Note: the PDK is modified. The flow below ran on IHP SG13G2 with a modified .lib file, in which the cells' delays, pin capacitances and power were randomly rescaled. The results are therefore not those of the original IHP SG13G2. The other PDK files (.lef, .gds, wire RC) are unchanged.

==> src/rtl/sync_fifo_ctrl.sv <==
// Single-clock FIFO controller in front of a simple dual-port RAM, with a first-word-fall-through output register.
// Optional synchronous clear port flush_i is enabled with `define SYNC_FIFO_CTRL_FLUSH_EN.
module sync_fifo_ctrl #(
    parameter  int DWIDTH = 64,
    parameter  int DEPTH  = 16,
    localparam int AW     = $clog2(DEPTH),
    localparam int CW     = $clog2(DEPTH + 2)
) (
    input  logic              clk_i,
    input  logic              rst_i,
`ifdef SYNC_FIFO_CTRL_FLUSH_EN
    input  logic              flush_i,
`endif
    input  logic [DWIDTH-1:0] s_data_i,
    input  logic              s_valid_i,
    output logic              s_ready_o,
    output logic [DWIDTH-1:0] m_data_o,
    output logic              m_valid_o,
    input  logic              m_ready_i,
    output logic [DWIDTH-1:0] ram_wr_data_o,
    output logic [AW-1:0]     ram_wr_addr_o,
    output logic              ram_wr_en_o,
    output logic [AW-1:0]     ram_rd_addr_o,
    input  logic [DWIDTH-1:0] ram_rd_data_i,
    output logic [CW-1:0]     count_o
);

    logic [AW:0]       wr_ptr_q, wr_ptr_d;
    logic [AW:0]       rd_ptr_q, rd_ptr_d;
    logic [CW-1:0]     count_q, count_d;
    logic              m_valid_q, m_valid_d;
    logic [DWIDTH-1:0] m_data_q, m_data_d;

    logic ram_empty;
    logic ram_full;
    logic flush;
    logic wr_fire;
    logic rd_fire;
    logic load;

`ifdef SYNC_FIFO_CTRL_FLUSH_EN
    assign flush = flush_i;
`else
    assign flush = 1'b0;
`endif

    assign ram_empty = (wr_ptr_q == rd_ptr_q);
    assign ram_full  = (wr_ptr_q[AW] != rd_ptr_q[AW]) &&
                       (wr_ptr_q[AW-1:0] == rd_ptr_q[AW-1:0]);

    // Ready comes only from registers and reset, so a slot freed by this cycle's load is usable next cycle.
    assign s_ready_o = !rst_i && !ram_full && !flush;
    assign wr_fire   = s_valid_i && s_ready_o;
    assign rd_fire   = m_valid_q && m_ready_i && !flush;
    assign load      = !ram_empty && (!m_valid_q || m_ready_i) && !flush;

    assign ram_wr_en_o   = wr_fire;
    assign ram_wr_addr_o = wr_ptr_q[AW-1:0];
    assign ram_wr_data_o = s_data_i;
    assign ram_rd_addr_o = rd_ptr_q[AW-1:0];

    assign m_data_o  = m_data_q;
    assign m_valid_o = m_valid_q;
    assign count_o   = count_q;

    always_comb begin
        wr_ptr_d  = wr_ptr_q;
        rd_ptr_d  = rd_ptr_q;
        count_d   = count_q;
        m_valid_d = m_valid_q;
        m_data_d  = m_data_q;

        if (wr_fire) begin
            wr_ptr_d = wr_ptr_q + {{AW{1'b0}}, 1'b1};
        end

        if (load) begin
            m_data_d  = ram_rd_data_i;
            m_valid_d = 1'b1;
            rd_ptr_d  = rd_ptr_q + {{AW{1'b0}}, 1'b1};
        end else if (rd_fire) begin
            m_valid_d = 1'b0;
        end

        case ({wr_fire, rd_fire})
            2'b10:   count_d = count_q + {{(CW-1){1'b0}}, 1'b1};
            2'b01:   count_d = count_q - {{(CW-1){1'b0}}, 1'b1};
            default: count_d = count_q;
        endcase

        // Flush discards contents but keeps the stale output word; m_valid_q masks it.
        if (flush) begin
            wr_ptr_d  = '0;
            rd_ptr_d  = '0;
            count_d   = '0;
            m_valid_d = 1'b0;
            m_data_d  = m_data_q;
        end
    end

    always_ff @(posedge clk_i or posedge rst_i) begin
        if (rst_i) begin
            wr_ptr_q  <= '0;
            rd_ptr_q  <= '0;
            count_q   <= '0;
            m_valid_q <= 1'b0;
            m_data_q  <= '0;
        end else begin
            wr_ptr_q  <= wr_ptr_d;
            rd_ptr_q  <= rd_ptr_d;
            count_q   <= count_d;
            m_valid_q <= m_valid_d;
            m_data_q  <= m_data_d;
        end
    end

endmodule

==> config.mk <==
export PLATFORM = ihp-sg13g2
export DESIGN_NAME = sync_fifo_ctrl
export DESIGN_NICKNAME = d
export VERILOG_FILES = /design/src/rtl/sync_fifo_ctrl.sv
export SDC_FILE = /design/constraint.sdc
export NUM_CORES = 1
export LEC_CHECK = 0
export BUFFER_PORTS_ARGS = -buffer_cell sg13g2_buf_4
export CAP_MARGIN = 0
export CORE_MARGIN = 20
export CORE_UTILIZATION = 46
export CTS_BUF_LIST = sg13g2_buf_16
export CTS_CLUSTER_SIZE = 5
export DETAILED_ROUTE_END_ITERATION = 7
export GPL_TIMING_DRIVEN = 0
export LIB_FILES = /design/modified/sg13g2_stdcell_typ_1p20V_25C.lib
export PLACE_DENSITY_LB_ADDON = 0.12
export SYNTH_ARGS = -nofsm -noshare
export SYNTH_HDL_FRONTEND = slang
export SYNTH_SLANG_ARGS = --single-unit
==> constraint.sdc <==
create_clock -name clk_i -period 9.05 [get_ports clk_i]
set_clock_uncertainty 0.05 [all_clocks]
set_input_delay 0.905 -clock clk_i [delete_from_list [all_inputs] [get_ports clk_i]]
set_output_delay 0.905 -clock clk_i [all_outputs]
set_load 0.1 [all_outputs]
==> ihp-sg13g2_excerpts/config.mk <==
# Excerpt of ihp-sg13g2/config.mk
# The design's config.mk overrides what is set with ?=.
export DONT_USE_CELLS += \
sg13g2_lgcp_1 \
sg13g2_sighold \
sg13g2_slgcp_1 \
sg13g2_dfrbp_2
export IO_PLACER_V ?= Metal2
export IO_PLACER_H ?= Metal3
export MIN_ROUTING_LAYER    ?= Metal2
export MAX_ROUTING_LAYER    ?= Metal5
==> ihp-sg13g2_excerpts/tech.lef <==
# Excerpt of ihp-sg13g2/lef/sg13g2_tech.lef
LAYER Metal1
  TYPE ROUTING ;
  DIRECTION HORIZONTAL ;
  PITCH 0.42 ;
  WIDTH 0.16 ;
END Metal1
LAYER Metal2
  TYPE ROUTING ;
  DIRECTION VERTICAL ;
  PITCH 0.48 ;
  WIDTH 0.20 ;
END Metal2
LAYER Metal3
  TYPE ROUTING ;
  DIRECTION HORIZONTAL ;
  PITCH 0.42 ;
  WIDTH 0.20 ;
END Metal3
LAYER Metal4
  TYPE ROUTING ;
  DIRECTION VERTICAL ;
  PITCH 0.48 ;
  WIDTH 0.20 ;
END Metal4
LAYER Metal5
  TYPE ROUTING ;
  DIRECTION HORIZONTAL ;
  PITCH 0.42 ;
  WIDTH 0.20 ;
END Metal5
# Excerpt of ihp-sg13g2/lef/sg13g2_stdcell.lef
SITE CoreSite
  CLASS CORE ;
  SIZE 0.48 BY 3.78 ;
END CoreSite
==> ihp-sg13g2_excerpts/setRC.tcl <==
# Excerpt of ihp-sg13g2/setRC.tcl
# Resistance in kohm and capacitance in pF, per um of wire. Final timing uses extracted values instead.
set_layer_rc -layer Metal2 -resistance 2.53519E-03 -capacitance 1.69121E-04
set_layer_rc -layer Metal3 -resistance 1.54329E-03 -capacitance 1.82832E-04
set_layer_rc -layer Metal4 -resistance 6.31424E-04 -capacitance 1.66454E-04
set_layer_rc -layer Metal5 -resistance 6.84051E-04 -capacitance 8.57431E-05
set_wire_rc -signal -resistance 2.07259E-03 -capacitance 1.73072E-04
set_wire_rc -clock -resistance 2.48603E-03 -capacitance 1.44812E-04
==> ihp-sg13g2_excerpts/modified/cells.lib <==
/* modified .lib (not the original values) */
/* An excerpt, not the whole library; the values are the modified ones that the flow read. It holds,
   for a selection of cell families, the type with the most instances after synthesis. It also
   covers part of the worst setup path after layout. Delay tables are given for some arcs of that
   path, cut to the rows and columns near its slews and loads. Of an arc's conditions, only those
   that set its delay on the path are kept. Further tables are examples, with their first few index
   points only. Other cells, attributes and tables are omitted. */
/* /design/modified/sg13g2_stdcell_typ_1p20V_25C.lib (modified) */
library (sg13g2_stdcell_typ_1p20V_25C) {
  delay_model : table_lookup;
  capacitive_load_unit (1,pf);
  leakage_power_unit : "1pW";
  time_unit : "1ns";
  voltage_unit : "1V";
  input_threshold_pct_fall : 50;
  input_threshold_pct_rise : 50;
  nom_voltage : 1.2;
  output_threshold_pct_fall : 50;
  output_threshold_pct_rise : 50;
  slew_lower_threshold_pct_fall : 20;
  slew_lower_threshold_pct_rise : 20;
  slew_upper_threshold_pct_fall : 80;
  slew_upper_threshold_pct_rise : 80;
  power_lut_template (POWER_7x7ds1) {
    variable_1 : input_transition_time;
    variable_2 : total_output_net_capacitance;
  }
  lu_table_template (TIMING_DELAY_7x7ds1) {
    variable_1 : input_net_transition;
    variable_2 : total_output_net_capacitance;
  }
  power_lut_template (passive_POWER_7x1ds1) {
    variable_1 : input_transition_time;
  }
  cell (sg13g2_a21o_1) {
    area : 12.7008;
    pin (X) {
      direction : "output";
      function : "((A1*A2)+B1)";
      max_capacitance : 0.3;
      timing () {
        related_pin : "B1";
        timing_sense : positive_unate;
        timing_type : combinational;
        when : "(A1 * !A2)";
        cell_fall (TIMING_DELAY_7x7ds1) {
          index_1 ("0.0966, 0.174");
          index_2 ("0.001, 0.0234, 0.039");
          values ( \
            "0.221816, 0.339438, 0.40508", \
            "0.264546, 0.384918, 0.450909" \
          );
        }
      }
    }
    pin (A1) {
      direction : "input";
      capacitance : 0.00285346;
    }
    pin (A2) {
      direction : "input";
      capacitance : 0.00294771;
    }
    pin (B1) {
      direction : "input";
      capacitance : 0.00276321;
    }
  }
  cell (sg13g2_a22oi_1) {
    area : 10.8486;
    cell_leakage_power : 254.123;
    pin (Y) {
      direction : "output";
      function : "!((A1*A2)+(B1*B2))";
      max_capacitance : 0.3;
    }
    pin (A1) {
      direction : "input";
      capacitance : 0.00325879;
    }
    pin (A2) {
      direction : "input";
      capacitance : 0.00325047;
    }
    pin (B1) {
      direction : "input";
      capacitance : 0.00318976;
    }
    pin (B2) {
      direction : "input";
      capacitance : 0.00316616;
    }
  }
  cell (sg13g2_and2_1) {
    area : 9.072;
    cell_leakage_power : 196.782;
    pin (X) {
      direction : "output";
      function : "(A*B)";
      max_capacitance : 0.3;
      timing () {
        related_pin : "A";
        timing_sense : positive_unate;
        timing_type : combinational;
        cell_rise (TIMING_DELAY_7x7ds1) {
          index_1 ("0.0186, 0.0966, 0.174");
          index_2 ("0.001, 0.0234");
          values ( \
            "0.0961314, 0.195869", \
            "0.142806, 0.243955", \
            "0.173436, 0.275783" \
          );
        }
      }
    }
    pin (A) {
      direction : "input";
      capacitance : 0.00216118;
    }
    pin (B) {
      direction : "input";
      capacitance : 0.0021557;
    }
  }
  cell (sg13g2_buf_1) {
    area : 7.2576;
    cell_leakage_power : 170.991;
    pin (X) {
      direction : "output";
      function : "A";
      max_capacitance : 0.3;
      timing () {
        related_pin : "A";
        timing_sense : positive_unate;
        timing_type : combinational;
        cell_rise (TIMING_DELAY_7x7ds1) {
          index_1 ("0.0186, 0.0966, 0.174");
          index_2 ("0.001, 0.0234, 0.039, 0.0648");
          values ( \
            "0.0844915, 0.196036, 0.270115, 0.392392", \
            "0.141056, 0.253688, 0.327887, 0.449973", \
            "0.17644, 0.290324, 0.364383, 0.486674" \
          );
        }
      }
      internal_power () {
        related_pin : "A";
        rise_power (POWER_7x7ds1) {
          index_1 ("0.0186, 0.0966");
          index_2 ("0.001, 0.0234");
          values ( \
            "0.00468582, 0.00502202", \
            "0.0044633, 0.00473887" \
          );
        }
      }
    }
    pin (A) {
      direction : "input";
      capacitance : 0.00203705;
    }
  }
  cell (sg13g2_buf_2) {
    area : 9.072;
    pin (X) {
      direction : "output";
      function : "A";
      max_capacitance : 0.6;
      timing () {
        related_pin : "A";
        timing_sense : positive_unate;
        timing_type : combinational;
        cell_fall (TIMING_DELAY_7x7ds1) {
          index_1 ("0.0186, 0.0966");
          index_2 ("0.001, 0.0468");
          values ( \
            "0.103781, 0.208366", \
            "0.165459, 0.272253" \
          );
        }
      }
    }
    pin (A) {
      direction : "input";
      capacitance : 0.00235733;
    }
  }
  cell (sg13g2_dfrbpq_1) {
    area : 48.9888;
    cell_leakage_power : 1021.03;
    pin (Q) {
      direction : "output";
      function : "IQ";
      max_capacitance : 0.3;
      timing () {
        related_pin : "CLK";
        timing_sense : non_unate;
        timing_type : rising_edge;
        cell_rise (TIMING_DELAY_7x7ds1) {
          index_1 ("0.0186, 0.0966, 0.174");
          index_2 ("0.001, 0.0234, 0.039");
          values ( \
            "0.311061, 0.440896, 0.527095", \
            "0.385827, 0.516807, 0.603237", \
            "0.436908, 0.567647, 0.654055" \
          );
        }
      }
    }
    pin (CLK) {
      direction : "input";
      capacitance : 0.00210496;
      internal_power () {
        rise_power (passive_POWER_7x1ds1) {
          index_1 ("0.0186, 0.0966");
          values ( \
            "0.0138085, 0.0133256" \
          );
        }
      }
    }
    pin (D) {
      direction : "input";
      capacitance : 0.00107891;
    }
    pin (RESET_B) {
      direction : "input";
      capacitance : 0.00386586;
    }
    ff (IQ,IQN) {
      clear : "RESET_B'";
      clocked_on : "CLK";
      next_state : "D";
    }
  }
  cell (sg13g2_inv_1) {
    area : 5.4432;
    cell_leakage_power : 119.706;
    pin (Y) {
      direction : "output";
      function : "!(A)";
      max_capacitance : 0.3;
      timing () {
        related_pin : "A";
        timing_sense : negative_unate;
        timing_type : combinational;
        cell_rise (TIMING_DELAY_7x7ds1) {
          index_1 ("0.0186, 0.0966, 0.174, 0.3294");
          index_2 ("0.001, 0.0234");
          values ( \
            "0.0236494, 0.0976314", \
            "0.0458084, 0.146486", \
            "0.0568782, 0.185185", \
            "0.0706675, 0.24505" \
          );
        }
      }
    }
    pin (A) {
      direction : "input";
      capacitance : 0.00246601;
    }
  }
  cell (sg13g2_mux2_1) {
    area : 18.144;
    cell_leakage_power : 559.19;
    pin (X) {
      direction : "output";
      function : "(!S*A0)+(S*A1)";
      max_capacitance : 0.3;
      timing () {
        related_pin : "A0";
        timing_sense : positive_unate;
        timing_type : combinational;
        cell_rise (TIMING_DELAY_7x7ds1) {
          index_1 ("0.0186, 0.0966, 0.174");
          index_2 ("0.001, 0.0234");
          values ( \
            "0.115866, 0.219437", \
            "0.16795, 0.272008", \
            "0.203392, 0.308761" \
          );
        }
      }
      internal_power () {
        related_pin : "S";
        rise_power (POWER_7x7ds1) {
          index_1 ("0.0186, 0.0966");
          index_2 ("0.001, 0.0234");
          values ( \
            "0.00943984, 0.00983566", \
            "0.00934485, 0.0097206" \
          );
        }
      }
    }
    pin (A0) {
      direction : "input";
      capacitance : 0.00239127;
    }
    pin (A1) {
      direction : "input";
      capacitance : 0.00248076;
    }
    pin (S) {
      direction : "input";
      capacitance : 0.00434327;
    }
  }
  cell (sg13g2_nand2_1) {
    area : 7.2576;
    cell_leakage_power : 165.741;
    pin (Y) {
      direction : "output";
      function : "!(A*B)";
      max_capacitance : 0.3;
      timing () {
        related_pin : "A";
        timing_sense : negative_unate;
        timing_type : combinational;
        cell_fall (TIMING_DELAY_7x7ds1) {
          index_1 ("0.174, 0.3294");
          index_2 ("0.001, 0.0234");
          values ( \
            "0.100632, 0.307833", \
            "0.127501, 0.393447" \
          );
        }
      }
    }
    pin (A) {
      direction : "input";
      capacitance : 0.00282821;
    }
    pin (B) {
      direction : "input";
      capacitance : 0.00291856;
    }
  }
  cell (sg13g2_nor2_1) {
    area : 7.2576;
    cell_leakage_power : 88.7281;
    pin (Y) {
      direction : "output";
      function : "!(A+B)";
      max_capacitance : 0.3;
      timing () {
        related_pin : "A";
        timing_sense : negative_unate;
        timing_type : combinational;
        cell_rise (TIMING_DELAY_7x7ds1) {
          index_1 ("0.0186, 0.0966");
          index_2 ("0.001, 0.0234, 0.039");
          values ( \
            "0.0474011, 0.195396, 0.296846", \
            "0.07414, 0.230565, 0.332357" \
          );
        }
      }
    }
    pin (A) {
      direction : "input";
      capacitance : 0.00218929;
    }
    pin (B) {
      direction : "input";
      capacitance : 0.00210172;
    }
  }
  cell (sg13g2_or2_1) {
    area : 9.072;
    cell_leakage_power : 187.279;
    pin (X) {
      direction : "output";
      function : "(A+B)";
      max_capacitance : 0.3;
      timing () {
        related_pin : "A";
        timing_sense : positive_unate;
        timing_type : combinational;
        cell_rise (TIMING_DELAY_7x7ds1) {
          index_1 ("0.0186, 0.0966");
          index_2 ("0.001, 0.0234, 0.039");
          values ( \
            "0.0935687, 0.203086, 0.275185", \
            "0.15526, 0.265646, 0.337833" \
          );
        }
      }
    }
    pin (A) {
      direction : "input";
      capacitance : 0.00207375;
    }
    pin (B) {
      direction : "input";
      capacitance : 0.00192958;
    }
  }
  cell (sg13g2_xnor2_1) {
    area : 14.5152;
    cell_leakage_power : 264.883;
    pin (Y) {
      direction : "output";
      function : "!(A^B)";
      max_capacitance : 0.3;
      timing () {
        related_pin : "A";
        timing_sense : non_unate;
        timing_type : combinational;
        cell_rise (TIMING_DELAY_7x7ds1) {
          index_1 ("0.0186, 0.0966, 0.174");
          index_2 ("0.001, 0.0234");
          values ( \
            "0.0990009, 0.339275", \
            "0.149127, 0.397821", \
            "0.180266, 0.448388" \
          );
        }
      }
    }
    pin (A) {
      direction : "input";
      capacitance : 0.00410391;
    }
    pin (B) {
      direction : "input";
      capacitance : 0.00371447;
    }
  }
}
(results with the modified .lib)
== Cells and area after synthesis, for the excerpt's cell types ==
{| class="wikitable"
|+ Cells by type
! library cell !! number !! area of all instances (um^2)
|-
| dfrbpq_1 || 80 || 3,919.1
|-
| buf_1 || 72 || 522.5
|-
| mux2_1 || 64 || 1,161.2
|-
| xnor2_1 || 14 || 203.2
|-
| buf_2 || 6 || 54.4
|-
| nand2_1 || 6 || 43.5
|-
| a22oi_1 || 4 || 43.4
|-
| nor2_1 || 3 || 21.8
|-
| inv_1 || 3 || 16.3
|-
| and2_1 || 2 || 18.1
|-
| a21o_1 || 1 || 12.7
|-
| or2_1 || 1 || 9.1
|-
| other types (10) || 26 || 342.9
|-
| total || 282 || 6,368.4
|}

== Slew, load and delay along the final worst setup path ==
With extracted wires. A load is pins plus wire; the timer also models wire resistance, so a delay can differ from the table's value at that load.

* Kind: input -> output
* Input arrival: 0.9050 ns

{| class="wikitable"
|+ Arcs
! library cell !! pins !! edge in and out !! wire delay to the input (ns) !! slew at the input (ns) !! fanout !! output load (pF) !! arc delay (ns)
|-
| buf_4 || A->X || fall->fall || 0.0001 || 0.0002 || 3 || 0.0106 || 0.1024
|-
| inv_1 || A->Y || fall->rise || 0.0000 || 0.0380 || 1 || 0.0029 || 0.0361
|-
| buf_1 || A->X || rise->rise || 0.0000 || 0.0272 || 4 || 0.0230 || 0.2003
|-
| buf_1 || A->X || rise->rise || 0.0000 || 0.1706 || 4 || 0.0205 || 0.2737
|-
| buf_1 || A->X || rise->rise || 0.0002 || 0.1570 || 8 || 0.0425 || 0.3727
|-
| nand2_1 || A->Y || rise->fall || 0.0002 || 0.3031 || 2 || 0.0070 || 0.1918
|-
| a21o_1 || B1->X || fall->fall || 0.0000 || 0.1498 || 1 || 0.0027 || 0.2602
|-
| buf_2 || A->X || fall->fall || 0.0000 || 0.0554 || 7 || 0.0296 || 0.1988
|-
| inv_1 || A->Y || fall->rise || 0.0002 || 0.0980 || 5 || 0.0223 || 0.1420
|-
| buf_4 || A->X || rise->rise || 0.0002 || 0.1279 || 1 || 0.1041 || 0.3551
|}

* Data arrival time: 3.0412 ns
* Required time: 8.0950 ns
* Path slack: 5.0538 ns

(results with the modified .lib)
==> reports/metrics.cfg <==
[sta]
tightest_slew_ns = 0.358
tns_ns = 0
timing.hold.ws_ns = 0.559
relSlewSlack = 0.857
setup_viol = 0
period_minus_slack_ns = 4.00
hold_violations = 0
layout_worst_path_cycle_share = 0.442
drv_fanout = 1
rsz0062_at_grt = no
drv_slew = 0
timing.fmax_mhz = 250

[setup_path]
path_cells = buf_4 > inv_1 > buf_1 > buf_1 > buf_1 > nand2_1 > a21o_1 > buf_2 > inv_1 > buf_4
end_kind = primary output
slowest_delay_ns = 0.37
cp.buffers_inverters = 8
r2r-end = rd_ptr_q[0]$_DFFE_PP0P_
ff2ff_setup_slack_ns = 5.84
critPathTopFamily = buffers and inverters
setup.worst_path.start = rst_i
startpoint_type = input port
reg2reg_depth = 9
cp_max_fo = 8
rr_startpoint = wr_ptr_q[1]$_DFFE_PP0P_
cp.required_ns = 8.10
cp_slowest_cell = buf_1
critPathKind = in2out
crit_top_cell = buf_1
crit_arrival_ns = 3.04

[global_routing]
use_metal3 = 0.151
grt_max_degree = 17
grt_pass1_wl_um = 24800
antenna_found_initial = 0
metal2_usage = 0.237
grt_overflow = 0
grt_usage = 0.0946
busiest_layer = Metal2
grt_pass1_vias = 3054
grtUsagemetal4 = 0

[drt]
via_per_inst = 5.04
drtAntennaViolNets = 0
drt-total-wl_um = 17400
first_pass_iters = 4
drc = 0
wl_per_cell_um = 32.7
drtIter0Drc = 84
via_count = 2674

[floorplanning]
die-area_um2 = 24900
dieWidth_um = 158
rows = 30
die_y_um = 158
floorplan.initialDensity = 0.480
tapCellCount = 0
core_um2 = 13300
io_pins = 276

[final_layout]
fillers = 462
diodes = 0
regArea_um2 = 3920
syn_to_final_growth_pct = 62.6
finalNetCount = 665
final_util = 0.780
drive_above_1_share = 0.448
multi_input_area_um2 = 1790

[worst_hold_path]
min_from = m_data_o[29]$_DFFE_PP0P_
whs_endpoint = m_data_o[29]$_DFFE_PP0P_
hold_path_depth = 1
hold_class = reg2reg

[outcome]
violations = max-fanout violations
status = finished with violations

[power]
p_int_w = 0.00130
peakVddDrop_mv = 3.03
power.leakage_nw = 518
seq_power_share = 0.425
p_per_area_nw_per_um2 = 202
p_sw_w = 0.000790
power.total_w = 0.00209
clock_power_share = 0.152
swShare = 0.378
power_frac_comb = 0.424

[synth]
yosys.area.top_type = dfrbpq_1
synth_cell_types = 22
synth.ff_latch_count = 80
synth_top_area_share = 0.615
syn_area_per_cell_um2 = 22.6
seq_area_frac_synth = 0.615
ys.warnings.count = 1
syn_inst = 282
syn_nets = 414
synth_area_leaders = dfrbpq_1, mux2_1, buf_1
synth_flop_cell = dfrbpq_1
syn_area_um2 = 6370

[cts]
cts.sinks = 80
hold_buffers = 0
clk_pin_slew_ns = 0.04
numCtsBuffers = 17
cts_root_buf = buf_16
htreeDepth = 4
cts_tree = built
insertion_delay_ns = 0.37
postCtsSetupRepairBufs = 0
ctsLongestPathBuffers = 2
cts_resized = 0

[placed_design]
gp_congestion = 0.629
place_hpwl_um = 15000
portBuffers = 211

[run]
drv_cap = 0

[worst register-to-register path, stage delays in order (launching register included)]
cell	delay (ns)
dfrbpq_1	0.48
xor2_1	0.26
nor4_2	0.37
a22oi_1	0.22
buf_4	0.27
buf_8	0.17
buf_1	0.29
buf_8	0.26
buf_1	0.28
xor2_1	0.27
[registers in the layout (all words and copies together) (netlist names)]
name,cells
m_valid_o,1
m_data_o,64
wr_ptr_q,5
count_o,5
rd_ptr_q,5
[kinds of logic (layout without fill, tap and decap cells)]
group,count (synthesis),after routing,share of synthesized area
buffers and inverters,84,333,0.103
DFF,80,80,0.615
xor gates and xnor gates,22,22,0.0501
muxes,64,64,0.182
and+or+nand+nor,23,23,0.0339
AOI/OAI and AO/OA,9,9,0.0154
[cell usage in the layout, fill, tap and decap left out]
cell type  synthesis  routed
buf_2              6       6
nand2_1            6       6
nor2_1             3       3
nand4_1            4       4
nor2b_1            1       1
nor4_1             2       2
a21o_1             1       1
nand3_1            3       3
xnor2_1           14      14
buf_8              2       2
a221oi_1           1       1
or2_1              1       1
buf_4              1     212
dfrbpq_1          80      80
xor2_1             8       8
inv_1              3       3
mux2_1            64      64
and2_1             2       2
buf_1             72      93
a22oi_1            4       4
a21oi_1            3       3
buf_16             0      17
nor4_2             1       1
[power by group through the flow]
stage          logic [W]  registers (W)  clock network, W
6_report        0.000886       0.000888          0.000318
3_5_place_dp    0.000893       0.000895                 0
4_1_cts         0.000896       0.000889          0.000322
5_1_grt         0.000918       0.000901          0.000335
3_3_place_gp    0.000878       0.000894                 0
2_1_floorplan   0.000275        0.00128                 0
[area by class of cell]
type / count / area share
Sequential cell: 80 / 0.378
Buffer: 81 / 0.0617
Clock buffer: 17 / 0.0745
Multi-Input combinational cell: 118 / 0.173
Inverter: 3 / 0.00158
Timing Repair Buffer: 232 / 0.310
[metal layers]
| layer | routed length, um | part of all wire |
|---|---|---|
| Metal5 | 0 | 0 |
| Metal4 | 104 | 0.0060 |
| Metal3 | 8040 | 0.46 |
| Metal2 | 9210 | 0.53 |
[metrics by stage]
| stage | worst slack [ns] | std cells | area (um^2) |
|---|---|---|---|
| floorplan | 4.91 | 282 | 6370 |
| global placement | 4.11 | 493 | 9430 |
| detailed placement | 5.02 | 514 | 9580 |
| CTS | 5.02 | 531 | 10400 |
| global route | 4.79 | 531 | 10400 |
| finish | 5.05 | 531 | 10400 |
[worst max-delay path by stage]
| stage | endpoint | slack [ns] | cells after the start |
|---|---|---|---|
| floorplan | ram_wr_en_o | 4.91 | 5 |
| global placement | ram_wr_en_o | 4.11 | 7 |
| detailed placement | ram_wr_en_o | 5.02 | 10 |
| CTS | ram_wr_en_o | 5.02 | 10 |
| global route | ram_wr_en_o | 4.79 | 10 |
| finish | ram_wr_en_o | 5.05 | 10 |
[synth_stat cells (2+ instances only)]
library cell / n
nand2_1: 6
nand4_1: 4
buf_8: 2
dfrbpq_1: 80
xnor2_1: 14
buf_1: 72
buf_2: 6
xor2_1: 8
inv_1: 3
mux2_1: 64
nand3_1: 3
nor2_1: 3
a21oi_1: 3
nor4_1: 2
a22oi_1: 4
and2_1: 2
No activity file was read; power rests on OpenSTA's default activity.
